===== src/rtl/mips_core_pkg.sv =====
// Shared MIPS core definitions: inter-stage payload structs, hazard flush reasons
// and small sizing helpers used by the elastic pipeline stage.
package mips_core_pkg;

  localparam int unsigned XLEN     = 32;
  localparam int unsigned REG_AW   = 5;
  localparam int unsigned ALUOP_W  = 4;

  // Why hazard control requested a pipeline flush.
  typedef enum logic [2:0] {
    FLUSH_NONE,
    FLUSH_BRANCH,
    FLUSH_JUMP,
    FLUSH_EXCEPTION,
    FLUSH_ERET
  } flushReason_e;

  typedef struct packed {
    logic [XLEN-1:0] pc;
    logic [XLEN-1:0] instr;
  } i2d_t;

  typedef struct packed {
    logic [XLEN-1:0]    pc;
    logic [XLEN-1:0]    rsVal;
    logic [XLEN-1:0]    rtVal;
    logic [XLEN-1:0]    imm;
    logic [REG_AW-1:0]  rd;
    logic [ALUOP_W-1:0] aluOp;
    logic               memRead;
    logic               memWrite;
    logic               regWrite;
  } d2e_t;

  typedef struct packed {
    logic [XLEN-1:0]   aluResult;
    logic [XLEN-1:0]   storeData;
    logic [REG_AW-1:0] rd;
    logic              memRead;
    logic              memWrite;
    logic              regWrite;
  } e2m_t;

  typedef struct packed {
    logic [XLEN-1:0]   wbData;
    logic [REG_AW-1:0] rd;
    logic              regWrite;
  } m2w_t;

  // Index width for an n-entry array; a single entry still needs one bit.
  function automatic int unsigned idxWidth(input int unsigned n);
    return (n > 1) ? $clog2(n) : 1;
  endfunction

endpackage


===== src/rtl/elastic_pipe_mem.sv =====
// Payload storage for elastic_pipe_reg: DEPTH x DATA_W registers,
// one synchronous write port and one asynchronous read port, never reset.
module elastic_pipe_mem
  import mips_core_pkg::*;
#(
  parameter int unsigned DATA_W = 32,
  parameter int unsigned DEPTH  = 2,
  parameter int unsigned AW     = idxWidth(DEPTH)
) (
  input  logic              clk,
  input  logic              i_we,
  input  logic [AW-1:0]     i_waddr,
  input  logic [DATA_W-1:0] i_wdata,
  input  logic [AW-1:0]     i_raddr,
  output logic [DATA_W-1:0] o_rdata
);

  logic [DATA_W-1:0] r_mem [DEPTH];

  always_ff @(posedge clk) begin
    if (i_we) begin
      r_mem[i_waddr] <= i_wdata;
    end
  end

  assign o_rdata = r_mem[i_raddr];

endmodule


===== src/rtl/elastic_pipe_reg.sv =====
// Elastic ready/valid pipeline stage with bubble squashing and synchronous flush.
// Optional ELASTIC_PIPE_STATS_EN adds a saturating downstream-stall counter.
module elastic_pipe_reg
  import mips_core_pkg::*;
#(
  parameter int unsigned DATA_W = 32,
  parameter int unsigned DEPTH  = 2
) (
  input  logic                       clk,
  input  logic                       rst_n,
  input  logic                       i_valid,
  output logic                       i_ready,
  input  logic [DATA_W-1:0]          i_data,
  output logic                       o_valid,
  input  logic                       o_ready,
  output logic [DATA_W-1:0]          o_data,
  input  logic                       flush,
  output logic [$clog2(DEPTH+1)-1:0] count
`ifdef ELASTIC_PIPE_STATS_EN
  ,
  output logic [31:0]                stall_cycles
`endif
);

  localparam int unsigned PW = idxWidth(DEPTH);
  localparam int unsigned CW = $clog2(DEPTH + 1);
  localparam logic [CW-1:0] FULL_COUNT = CW'(DEPTH);
  localparam logic [PW-1:0] LAST_PTR   = PW'(DEPTH - 1);

  logic [PW-1:0] r_wrPtr;
  logic [PW-1:0] r_rdPtr;
  logic [CW-1:0] r_count;
  logic          w_push;
  logic          w_pop;

  // Explicit wrap keeps non-power-of-two depths correct.
  function automatic logic [PW-1:0] nextPtr(input logic [PW-1:0] ptr);
    return (ptr == LAST_PTR) ? '0 : ptr + PW'(1);
  endfunction

  assign i_ready = ~flush & (r_count < FULL_COUNT);
  assign o_valid = (r_count != '0);
  assign w_push  = i_valid & i_ready;
  assign w_pop   = o_valid & o_ready;
  assign count   = r_count;

  always_ff @(posedge clk or negedge rst_n) begin
    if (!rst_n) begin
      r_wrPtr <= '0;
      r_rdPtr <= '0;
      r_count <= '0;
    end else if (flush) begin
      r_wrPtr <= '0;
      r_rdPtr <= '0;
      r_count <= '0;
    end else begin
      if (w_push) begin
        r_wrPtr <= nextPtr(r_wrPtr);
      end
      if (w_pop) begin
        r_rdPtr <= nextPtr(r_rdPtr);
      end
      case ({w_push, w_pop})
        2'b10:   r_count <= r_count + CW'(1);
        2'b01:   r_count <= r_count - CW'(1);
        default: r_count <= r_count;
      endcase
    end
  end

  elastic_pipe_mem #(
    .DATA_W (DATA_W),
    .DEPTH  (DEPTH),
    .AW     (PW)
  ) u_mem (
    .clk     (clk),
    .i_we    (w_push),
    .i_waddr (r_wrPtr),
    .i_wdata (i_data),
    .i_raddr (r_rdPtr),
    .o_rdata (o_data)
  );

`ifdef ELASTIC_PIPE_STATS_EN
  logic [31:0] r_stallCycles;

  // Survives flush on purpose so hazard-induced flushes don't hide backpressure.
  always_ff @(posedge clk or negedge rst_n) begin
    if (!rst_n) begin
      r_stallCycles <= '0;
    end else if (o_valid && !o_ready && (r_stallCycles != 32'hFFFF_FFFF)) begin
      r_stallCycles <= r_stallCycles + 32'd1;
    end
  end

  assign stall_cycles = r_stallCycles;
`endif

endmodule


===== config.mk =====
export PLATFORM = asap7
export DESIGN_NAME = elastic_pipe_reg
export DESIGN_NICKNAME = d
export VERILOG_FILES = /design/src/rtl/mips_core_pkg.sv /design/src/rtl/elastic_pipe_mem.sv /design/src/rtl/elastic_pipe_reg.sv
export SDC_FILE = /design/constraint.sdc
export NUM_CORES = 1
export LEC_CHECK = 0
export BUFFER_PORTS_ARGS = -buffer_cell BUFx2_ASAP7_75t_R
export CAP_MARGIN = 20
export CELL_PAD_IN_SITES_DETAIL_PLACEMENT = 1
export CELL_PAD_IN_SITES_GLOBAL_PLACEMENT = 2
export CORE_ASPECT_RATIO = 1.25
export CORE_UTILIZATION = 38
export CORNER = TC
export DETAILED_ROUTE_END_ITERATION = 10
export PLACE_DENSITY_LB_ADDON = 0.1
export SYNTH_ARGS = -nofsm -noshare
export SYNTH_HDL_FRONTEND = slang
export SYNTH_SLANG_ARGS = --single-unit

===== constraint.sdc =====
# times in ps, capacitances in fF
create_clock -name clk -period 520 [get_ports clk]
set_input_delay 26 -clock clk [delete_from_list [all_inputs] [get_ports clk]]
set_output_delay 26 -clock clk [all_outputs]
set_load 1 [all_outputs]

==> results.cfg, run 1 <==
[final_layout]
diodes = 0
fin_util_pct = 47.14
area.growth.synth_to_final_pct = 20.24
drive_above_1_share_pct = 48.21
final_area_sq_um = 56.91
nNetsFinal = 508
fin_cells = 565

[sta]
rsz0062_at_grt = no
fin_tns_setup_ps = 0
finClkSkew_ps = 3.940
slew_viol_final = 0
worstMarginPinSlew_ps = 203.8
setup_violations = 0
hold_viol = 0
post-route-min-period_ps = 328.6
maxSlewHeadroom_pct = 36.31
fmax_ghz = 3.043
finalCritPeriodShare_pct = 63.20

[job]
drv_cap = 0

[floorplanning]
core_sq_um = 120.7
die_x_microns = 11.98
initial_utilization_pct = 39.20
die_area_sq_um = 173.4
die_h_microns = 14.48
num_rows = 45
io_pins = 73

[yosys]
yosys_warnings = 1
yosysMostFrequentCell = INVx1
synth_area_leader_cell = DFFHQNx1
ys_ff_latch = 68
syn_inst = 382
synthFlopType = DFFHQNx1
synth.area.top_cells = DFFHQNx1 (39%), OA21x2 (14%), AND4x1 (6.9%), OR4x1 (6.9%), AO21x2 (6.5%)
yosysUniqueCellTypes = 26
netlist_area_sq_um = 47.33
synth_seq_area_share_pct = 42.64
synthArstFlopShare_pct = 5.882
yosys-top-cells-count = INVx1 (67), OA21x2 (66), DFFHQNx1 (64)
yosysTopAreaCellShare_pct = 39.43
syn_area_per_cell_sq_um = 0.1239

[global_routing]
grt_max_degree = 67
grt_pass1_vias = 3538
grt_overflow = 0
grt_usage_pct = 7.236
grt_pass1_wl_mm = 1.631

[critical_path]
arrival_ps = 303
cp_data_required_time_ps = 494
cpPeakStageDelay_ps = 81
slowest_stage = BUFx3
cp.buffers_inverters = 2
crit_path_start_kind = flop
crit_path_cell_trace = BUFx3 > NAND2x1 > OA21x2 > BUFx2
cp_max_fo = 66
crit_type = flop to primary output
worstSetupEndpointType = primary output
crit_family = buffers and inverters

[power]
p_comb_share_pct = 31.7
peakVddDrop_mv = 2.418
p_sw_share_pct = 27.57
p_leak_uw = 0.04479
power.density_mw_per_mm2 = 9000
p_int_uw = 370.9
seq_power_share_pct = 46.7
p_sw_uw = 141.2
clkPwrFrac_pct = 21.6

[clock_tree]
hold_buffers = 25
cts_inserted_buffers = 9
htree_levels = 3
clock_latency_ps = 62
clock_sinks = 68
clockBufferDepth = 2
postCtsResizedCells = 0
cts_root_buffer = BUFx4
clkTransAtPathRegs_ps = 22
cts_tree = done
cts_setup_buffers = 0

[placement]
dp_hpwl_microns = 601.9
post_dp_cell_area_sq_um = 52.72
port_buffers = 72
dpl.cell_count = 516
place_congestion = 0.5122

[drt]
drt_pass1_iterations = 2
drt-total-wl_mm = 1.026
drt_iter0_drc = 52
drc_errors = 0
vias_per_cell = 6.361
via_count = 3594
wire_per_inst_microns = 1.816
ant_nets = 0

[worst_hold_path]
min_path_type = input pin to flop

[outcome]
status = finished, final reports clean
sequential cells by signal (all words and copies together), names as in the netlist:
signal / flops
count: 2
r_rdPtr: 1
r_wrPtr: 1
u_mem.r_mem: 64
worst min-delay path, cell delays in order:
cell and delay [ps]:
BUFx2 16, AND4x1 16, AO21x2 20
cells in the final DEF, fill, tap and decap left out:
cell type,n
AND2x4,1
BUFx10,2
BUFx3,2
OAI21x1,1
BUFx2,108
INVx3,1
BUFx4,9
NAND2x1,33
AND3x1,1
OR3x2,1
AO21x1,3
OR4x1,32
INVx1,67
OA21x2,66
AO21x2,30
AND3x4,1
AND4x1,32
NAND2x2,1
OR3x1,1
BUFx4f,2
TIEHIx1,4
DFFASRHQNx1,4
AOI21x1,3
DFFHQNx1,64
XNOR2x2,1
NOR2x1,1
AND2x2,4
logic make-up after synthesis:
group           synth area share (%)
simple gates                   22.46
compound gates                 22.24
buf+inv                        12.23
flops                          42.64
xor+xnor                      0.3389
other cells                  0.09242
routing by layer:
layer | vias to the layer above | global-route usage, % | wire length (microns)
M3 | 138 | 13.94 | 470
M1 | 1455 | - | -
M2 | 1955 | 15.87 | 446
M5 | 0 | 3.610 | 49
M4 | 46 | 1.987 | 59
M7 | - | 0 | 0
M6 | 0 | 0 | 0
power groups by stage:
| stage | logic, uW | clock network [uW] | registers (uW) |
|---|---|---|---|
| after global routing | 172 | 116 | 242 |
| after floorplan | 127 | 0 | 244 |
| after CTS | 163 | 112 | 240 |
| after global placement | 158 | 0 | 246 |
| after detailed placement | 159 | 0 | 246 |
| final | 162 | 111 | 239 |
per-stage QoR:
step / hold slack, ps / total power, uW / worst slack, ps
6_report: 1.942 / 512.2 / 191.4
5_1_grt: 0.1347 / 530.0 / 178.3
4_1_cts: 0.09916 / 514.9 / 189.3
3_5_place_dp: 21.59 / 404.4 / 202.9
3_3_place_gp: 21.55 / 403.4 / 208.3
2_1_floorplan: 4.837 / 370.9 / 312.6
path summary, 6_finish.rpt:
kind / slack [ps] / startpoint / depth (start not counted) / to
max in group asynchronous: 488 / rst_n / 5 / r_wrPtr
min in group asynchronous: 17 / rst_n / 5 / count[0]
hold reg to reg: 67 / u_mem.r_mem[1][10] / 2 / u_mem.r_mem[1][10]
setup / recovery: 191 / r_rdPtr / 4 / o_data[24]
setup reg to reg: 203 / count[1] / 3 / u_mem.r_mem[0][25]
hold / removal: 2 / i_data[21] / 3 / u_mem.r_mem[0][21]
area by class of cell:
cell class / instances / area [sq um]
repair buffers: 108 / 7.902
inverters: 68 / 3.003
clock buffers: 15 / 1.706
fillers: 846 / 63.82
well taps: 90 / 2.624
multi-input cells: 212 / 21.32
flip-flops and latches: 68 / 20.18
tie cells: 4 / 0.1750
Note: power is estimated with default switching activity, not from simulation.
==> run 2, diff against run 1 <==
--- a/config.mk
+++ b/config.mk
@@ -10,7 +10,7 @@
 export CELL_PAD_IN_SITES_DETAIL_PLACEMENT = 1
 export CELL_PAD_IN_SITES_GLOBAL_PLACEMENT = 2
 export CORE_ASPECT_RATIO = 1.25
-export CORE_UTILIZATION = 38
+export CORE_UTILIZATION = 35
 export CORNER = TC
 export DETAILED_ROUTE_END_ITERATION = 10
 export PLACE_DENSITY_LB_ADDON = 0.1
==> constraint.sdc (replaced) <==
# times in ps, capacitances in fF
create_clock -name clk -period 330 [get_ports clk]
set_input_delay 16.5 -clock clk [delete_from_list [all_inputs] [get_ports clk]]
set_output_delay 16.5 -clock clk [all_outputs]
set_load 1 [all_outputs]
==> run 2 against run 1 <==
Net effect: critical path depth unchanged; wire length increased by 1.9%; flip-flop and latch count unchanged; utilization decreased by 3.3 points; hold slack improved by 2.9 ps; via count decreased by 1.5%; sequential power increased by 58%; critical endpoint is now o_data[2].
==> results.cfg, run 2 (synthesis results as in run 1) <==
[outcome]
status = finished, final reports clean

[sta]
hold_ws_ps = 4.876
finalCritPeriodShare_pct = 84.71
hold_viol = 0
maxSlewHeadroom_pct = 35.46
worstMarginPinSlew_ps = 206.5
fin_tns_setup_ps = 0
worst_slack_ps = 50.46
slew_viol_final = 0
post-route-min-period_ps = 279.5
fmax_ghz = 3.577
finClkSkew_ps = 3.773
rsz0062_at_grt = no
setup_violations = 0

[drt]
drt-total-wl_mm = 1.046
route.m3.wl_microns = 487
wl_m2_microns = 440
dr.max_layer_used = M5
ant_nets = 0
drc_errors = 0
drt_pass1_iterations = 4
wl_m4_microns = 66
vias_per_cell = 6.135
drt_iter0_drc = 68
via_count = 3540
wire_per_inst_microns = 1.813

[final_layout]
layout_commonest_cell = BUFx2
largest_register = u_mem.r_mem
nNetsFinal = 515
layout_common_cells = BUFx2 (113), INVx1 (67), OA21x2 (66)
diodes = 0
area.growth.synth_to_final_pct = 21.75
largest_reg_flops = 64
fill_cells = 913
drive_above_1_share_pct = 49.07

[worst_hold_path]
min_path_type = input pin to async pin

[global_routing]
grt_pass1_vias = 3611
grt_usage_pct = 7.179
grt_pass1_wl_mm = 1.698
grt_max_degree = 66
grt_overflow = 0

[clock_tree]
clkTransAtPathRegs_ps = 21
cts_tree = done
htree_levels = 3
clockBufferDepth = 2
cts_inserted_buffers = 9
postCtsResizedCells = 0
cts_root_buffer = BUFx4
clock_latency_ps = 62
clock_sinks = 68

[critical_path]
crit_type = flop to primary output
crit_path_start_kind = flop
r2r_cells = 3
cp_max_fo = 54
cp_data_required_time_ps = 314
r2r_slack_ps = 69
worstSetupEndpointType = primary output
arrival_ps = 263

[floorplanning]
die_area_sq_um = 186.0
initial_utilization_pct = 35.97
io_pins = 73
die_h_microns = 15
die_x_microns = 12.40
core_sq_um = 131.6
num_rows = 47

[power]
peakVddDrop_mv = 4.038
p_leak_uw = 0.04551
power.density_mw_per_mm2 = 13980

[placement]
port_buffers = 72
place_congestion = 0.5241
dp_hpwl_microns = 638.4
place_ws_ps = 68.69

[job]
drv_cap = 0
-- run 2: changes by cell type in the layout (fill, tap and decap cells not counted), sizes merged --
cell	before	now
BUF	123	131
-- run 2: final cells by class --
cell class	count	area, sq um	share of cell area, %
tie cells	4	0.1750	0.3036
flip-flops and latches	68	20.18	35.02
inverters	68	3.003	5.213
repair buffers	115	8.515	14.78
well taps	94	2.741	4.757
multi-input cells	212	21.32	36.99
clock buffers	16	1.691	2.935
-- run 2: metrics by stage --
step	power [uW]	std cells	area (sq um)	util (%)
after global routing	836.7	577	57.62	43.79
after floorplan	584.4	385	47.46	-
after detailed placement	640.2	523	53.16	40.40
after global placement	638.5	523	53.16	40.40
final	805.4	577	57.62	43.79
after CTS	813.8	577	57.62	43.79
-- run 2: power by group --
| part | internal (uW) | switching (uW) |
|---|---|---|
| clock network | 86.8 | 83.1 |
| registers | 348 | 28.7 |
| logic | 147 | 112 |
-- run 2: layer usage --
metal	vias to the layer above	track usage, %
M1	1470	-
M2	1877	16.09
M3	145	13.21
M4	48	2.301
M5	0	3.788
M6	0	0
M7	-	0
-- run 2: worst paths after layout --
check | endpoint | startpoint
worst min register to register | u_mem.r_mem[1][7] | u_mem.r_mem[1][7]
worst min-delay path | count[1] | rst_n
worst max-delay path | o_data[2] | r_rdPtr
worst max register to register | u_mem.r_mem[1][25] | count[1]
min in group clk | u_mem.r_mem[0][7] | i_data[7]
max in group asynchronous | r_wrPtr | rst_n
-- run 2: worst max-delay path, stage by stage, from the launching register on --
cell and delay, ps:
DFFASRHQNx1 67, BUFx6f 41, NAND2x1 31, OA21x2 26, BUFx2 19
-- run 2: what timing repair did --
item / CTS / global route
setup buffers: 0 / 0
hold buffers: 38 / 0
hold endpoints to repair: 51 / 0
==> run 3, diff against run 2 <==
--- a/config.mk
+++ b/config.mk
@@ -10,7 +10,7 @@
 export CELL_PAD_IN_SITES_DETAIL_PLACEMENT = 1
 export CELL_PAD_IN_SITES_GLOBAL_PLACEMENT = 2
 export CORE_ASPECT_RATIO = 1.25
-export CORE_UTILIZATION = 35
+export CORE_UTILIZATION = 32
 export CORNER = TC
 export DETAILED_ROUTE_END_ITERATION = 10
 export PLACE_DENSITY_LB_ADDON = 0.1
==> constraint.sdc (replaced) <==
# times in ps, capacitances in fF
create_clock -name clk -period 250 [get_ports clk]
set_input_delay 12.5 -clock clk [delete_from_list [all_inputs] [get_ports clk]]
set_output_delay 12.5 -clock clk [all_outputs]
set_load 1 [all_outputs]
==> run 3 against run 2 <==
Net effect: the run now ends with setup timing unresolved; sequential power grew 33%; clock-buffer cell count shrank 2; largest power group unchanged; final area grew 5.2%; critical path depth grew 1; setup slack lost 51 ps; final cell count grew 2.9%; sequential share of layout area shrank 1.7 points; hold slack lost 1.7 ps; clock skew shrank 0.15 ps; non-clock buffer count grew 12; clock power grew 26%; wire length grew 13%.
==> results.cfg, run 3 (synthesis results as in run 1) <==
[outcome]
status = finished, violations left
violations = setup timing

[drt]
drt-total-wl_mm = 1.181
drt_iter0_drc = 64
wire_per_inst_microns = 1.988
vias_per_cell = 6.342
drc_errors = 0
via_count = 3767
drt_pass1_iterations = 3
ant_nets = 0

[critical_path]
cp_data_required_time_ps = 238
cp_max_fo = 8
crit_path_cell_trace = BUFx3 > BUFx12f > NAND2x1 > OA21x2 > BUFx2
crit_type = flop to primary output
worstSetupEndpointType = primary output
cp.buffers_inverters = 3
slowest_stage = DFFASRHQNx1
arrival_ps = 238
cpPeakStageDelay_ps = 67
crit_path_start_kind = flop
crit_family = buffers and inverters

[floorplanning]
io_pins = 73
num_rows = 50
core_sq_um = 145.8
die_area_sq_um = 200.8
die_h_microns = 15.60
initial_utilization_pct = 32.46
die_x_microns = 12.88

[sta]
worst_slack_ps = -0.7042
post-route-min-period_ps = 250.7
rsz0062_at_grt = yes
hold_ws_ps = 3.223
slew_viol_final = 0
hold_viol = 0
setup_violations = 4
fmax_ghz = 3.989
maxSlewHeadroom_pct = 71.38
worstMarginPinSlew_ps = 91.57
finalCritPeriodShare_pct = 100.3
finClkSkew_ps = 3.625

[power]
p_sw_uw = 309.4
clkPwrFrac_pct = 19.8
seq_power_share_pct = 46.2
p_sw_share_pct = 28.51
p_int_uw = 775.9
p_leak_uw = 0.05107
peakVddDrop_mv = 4.726
p_comb_share_pct = 34.0
power.density_mw_per_mm2 = 17900

[clock_tree]
clock_sinks = 68
cts_root_buffer = BUFx4
htree_levels = 3
cts_tree = done
clockBufferDepth = 2
clock_latency_ps = 62
cts_inserted_buffers = 9
clkTransAtPathRegs_ps = 22

[final_layout]
largest_register = u_mem.r_mem
nNetsFinal = 527
fin_cells = 594
fin_util_pct = 41.59
final_area_sq_um = 60.64
layout_common_cells = BUFx2 (103), INVx1 (67), OA21x2 (66)
diodes = 0
fill_cells = 975
area.growth.synth_to_final_pct = 28.13
layout_commonest_cell = BUFx2
largest_reg_flops = 64
drive_above_1_share_pct = 52.63

[placement]
place_ws_ps = 20.76
post_dp_cell_area_sq_um = 54.03
port_buffers = 72
place_congestion = 0.5051
dp_hpwl_microns = 680.3
dpl.cell_count = 533

[global_routing]
grt_overflow = 0
grt_pass1_vias = 3801
grt_max_degree = 66
grt_usage_pct = 7.225
grt_pass1_wl_mm = 1.836

[job]
drv_cap = 0

[worst_hold_path]
min_path_type = input pin to flop
## run 3: worst paths after layout
| kind | startpoint | end | slack (ps) | depth (start not counted) |
|---|---|---|---|---|
| worst max-delay path | r_rdPtr | o_data[15] | -0.7 | 5 |
| worst min-delay path | i_data[25] | u_mem.r_mem[0][25] | 3 | 4 |
| worst max register to register | count[1] | u_mem.r_mem[1][28] | 23 | 3 |
| worst min register to register | u_mem.r_mem[1][6] | u_mem.r_mem[1][6] | 67 | 2 |
| max in group asynchronous | rst_n | r_wrPtr | 216 | 6 |
| min in group asynchronous | rst_n | count[0] | 16 | 6 |
## run 3: tightest hold or removal path: cells and delay by family
kind | cells | cell delay [ps]
compound gates | 1 | 19
buf+inv | 2 | 33
simple gates | 1 | 16
## run 3: what timing repair did
item | 4_1_cts | 5_1_grt
gates cloned | 3 | 1
endpoints found under the hold margin | 70 | 0
pin swaps | 0 | 5
resized for setup | 15 | 25
setup buffers | 2 | 0
hold buffers | 40 | 0
endpoints found under the setup margin | 32 | 32
## run 3: stage by stage
stage	setup TNS, ps	power [uW]
finish	-1.895	1085
global route	-266.6	1125
CTS	-17.58	1076
detailed placement	0	849.4
global placement	0	847.7
floorplan	0	771.5
## run 3: final cells by class
| cell class | count | area, sq um | share of cell area [%] |
|---|---|---|---|
| well taps | 100 | 2.916 | 4.809 |
| repair buffers | 127 | 10.82 | 17.84 |
| clock buffers | 14 | 1.458 | 2.404 |
| flip-flops and latches | 68 | 20.18 | 33.28 |
| inverters | 68 | 3.003 | 4.953 |
| tie cells | 4 | 0.1750 | 0.2885 |
| clock inverters | 1 | 0.07290 | 0.1202 |
| multi-input cells | 212 | 22.02 | 36.31 |
## run 3: power groups by stage
stage	Clock, uW	Sequential (uW)	Combinational, uW
after floorplan	0	507	264
after global routing	228	507	390
after global placement	0	511	337
after detailed placement	0	511	338
after CTS	218	499	360
final	214	502	369
## run 3: per-layer routing
layer,track usage (%),vias up,routed length (microns)
M1,-,1493,-
M2,16.03,2081,503
M3,14.64,147,569
M4,2.249,46,72
M5,2.220,0,36
M6,0,0,0
M7,0,-,0
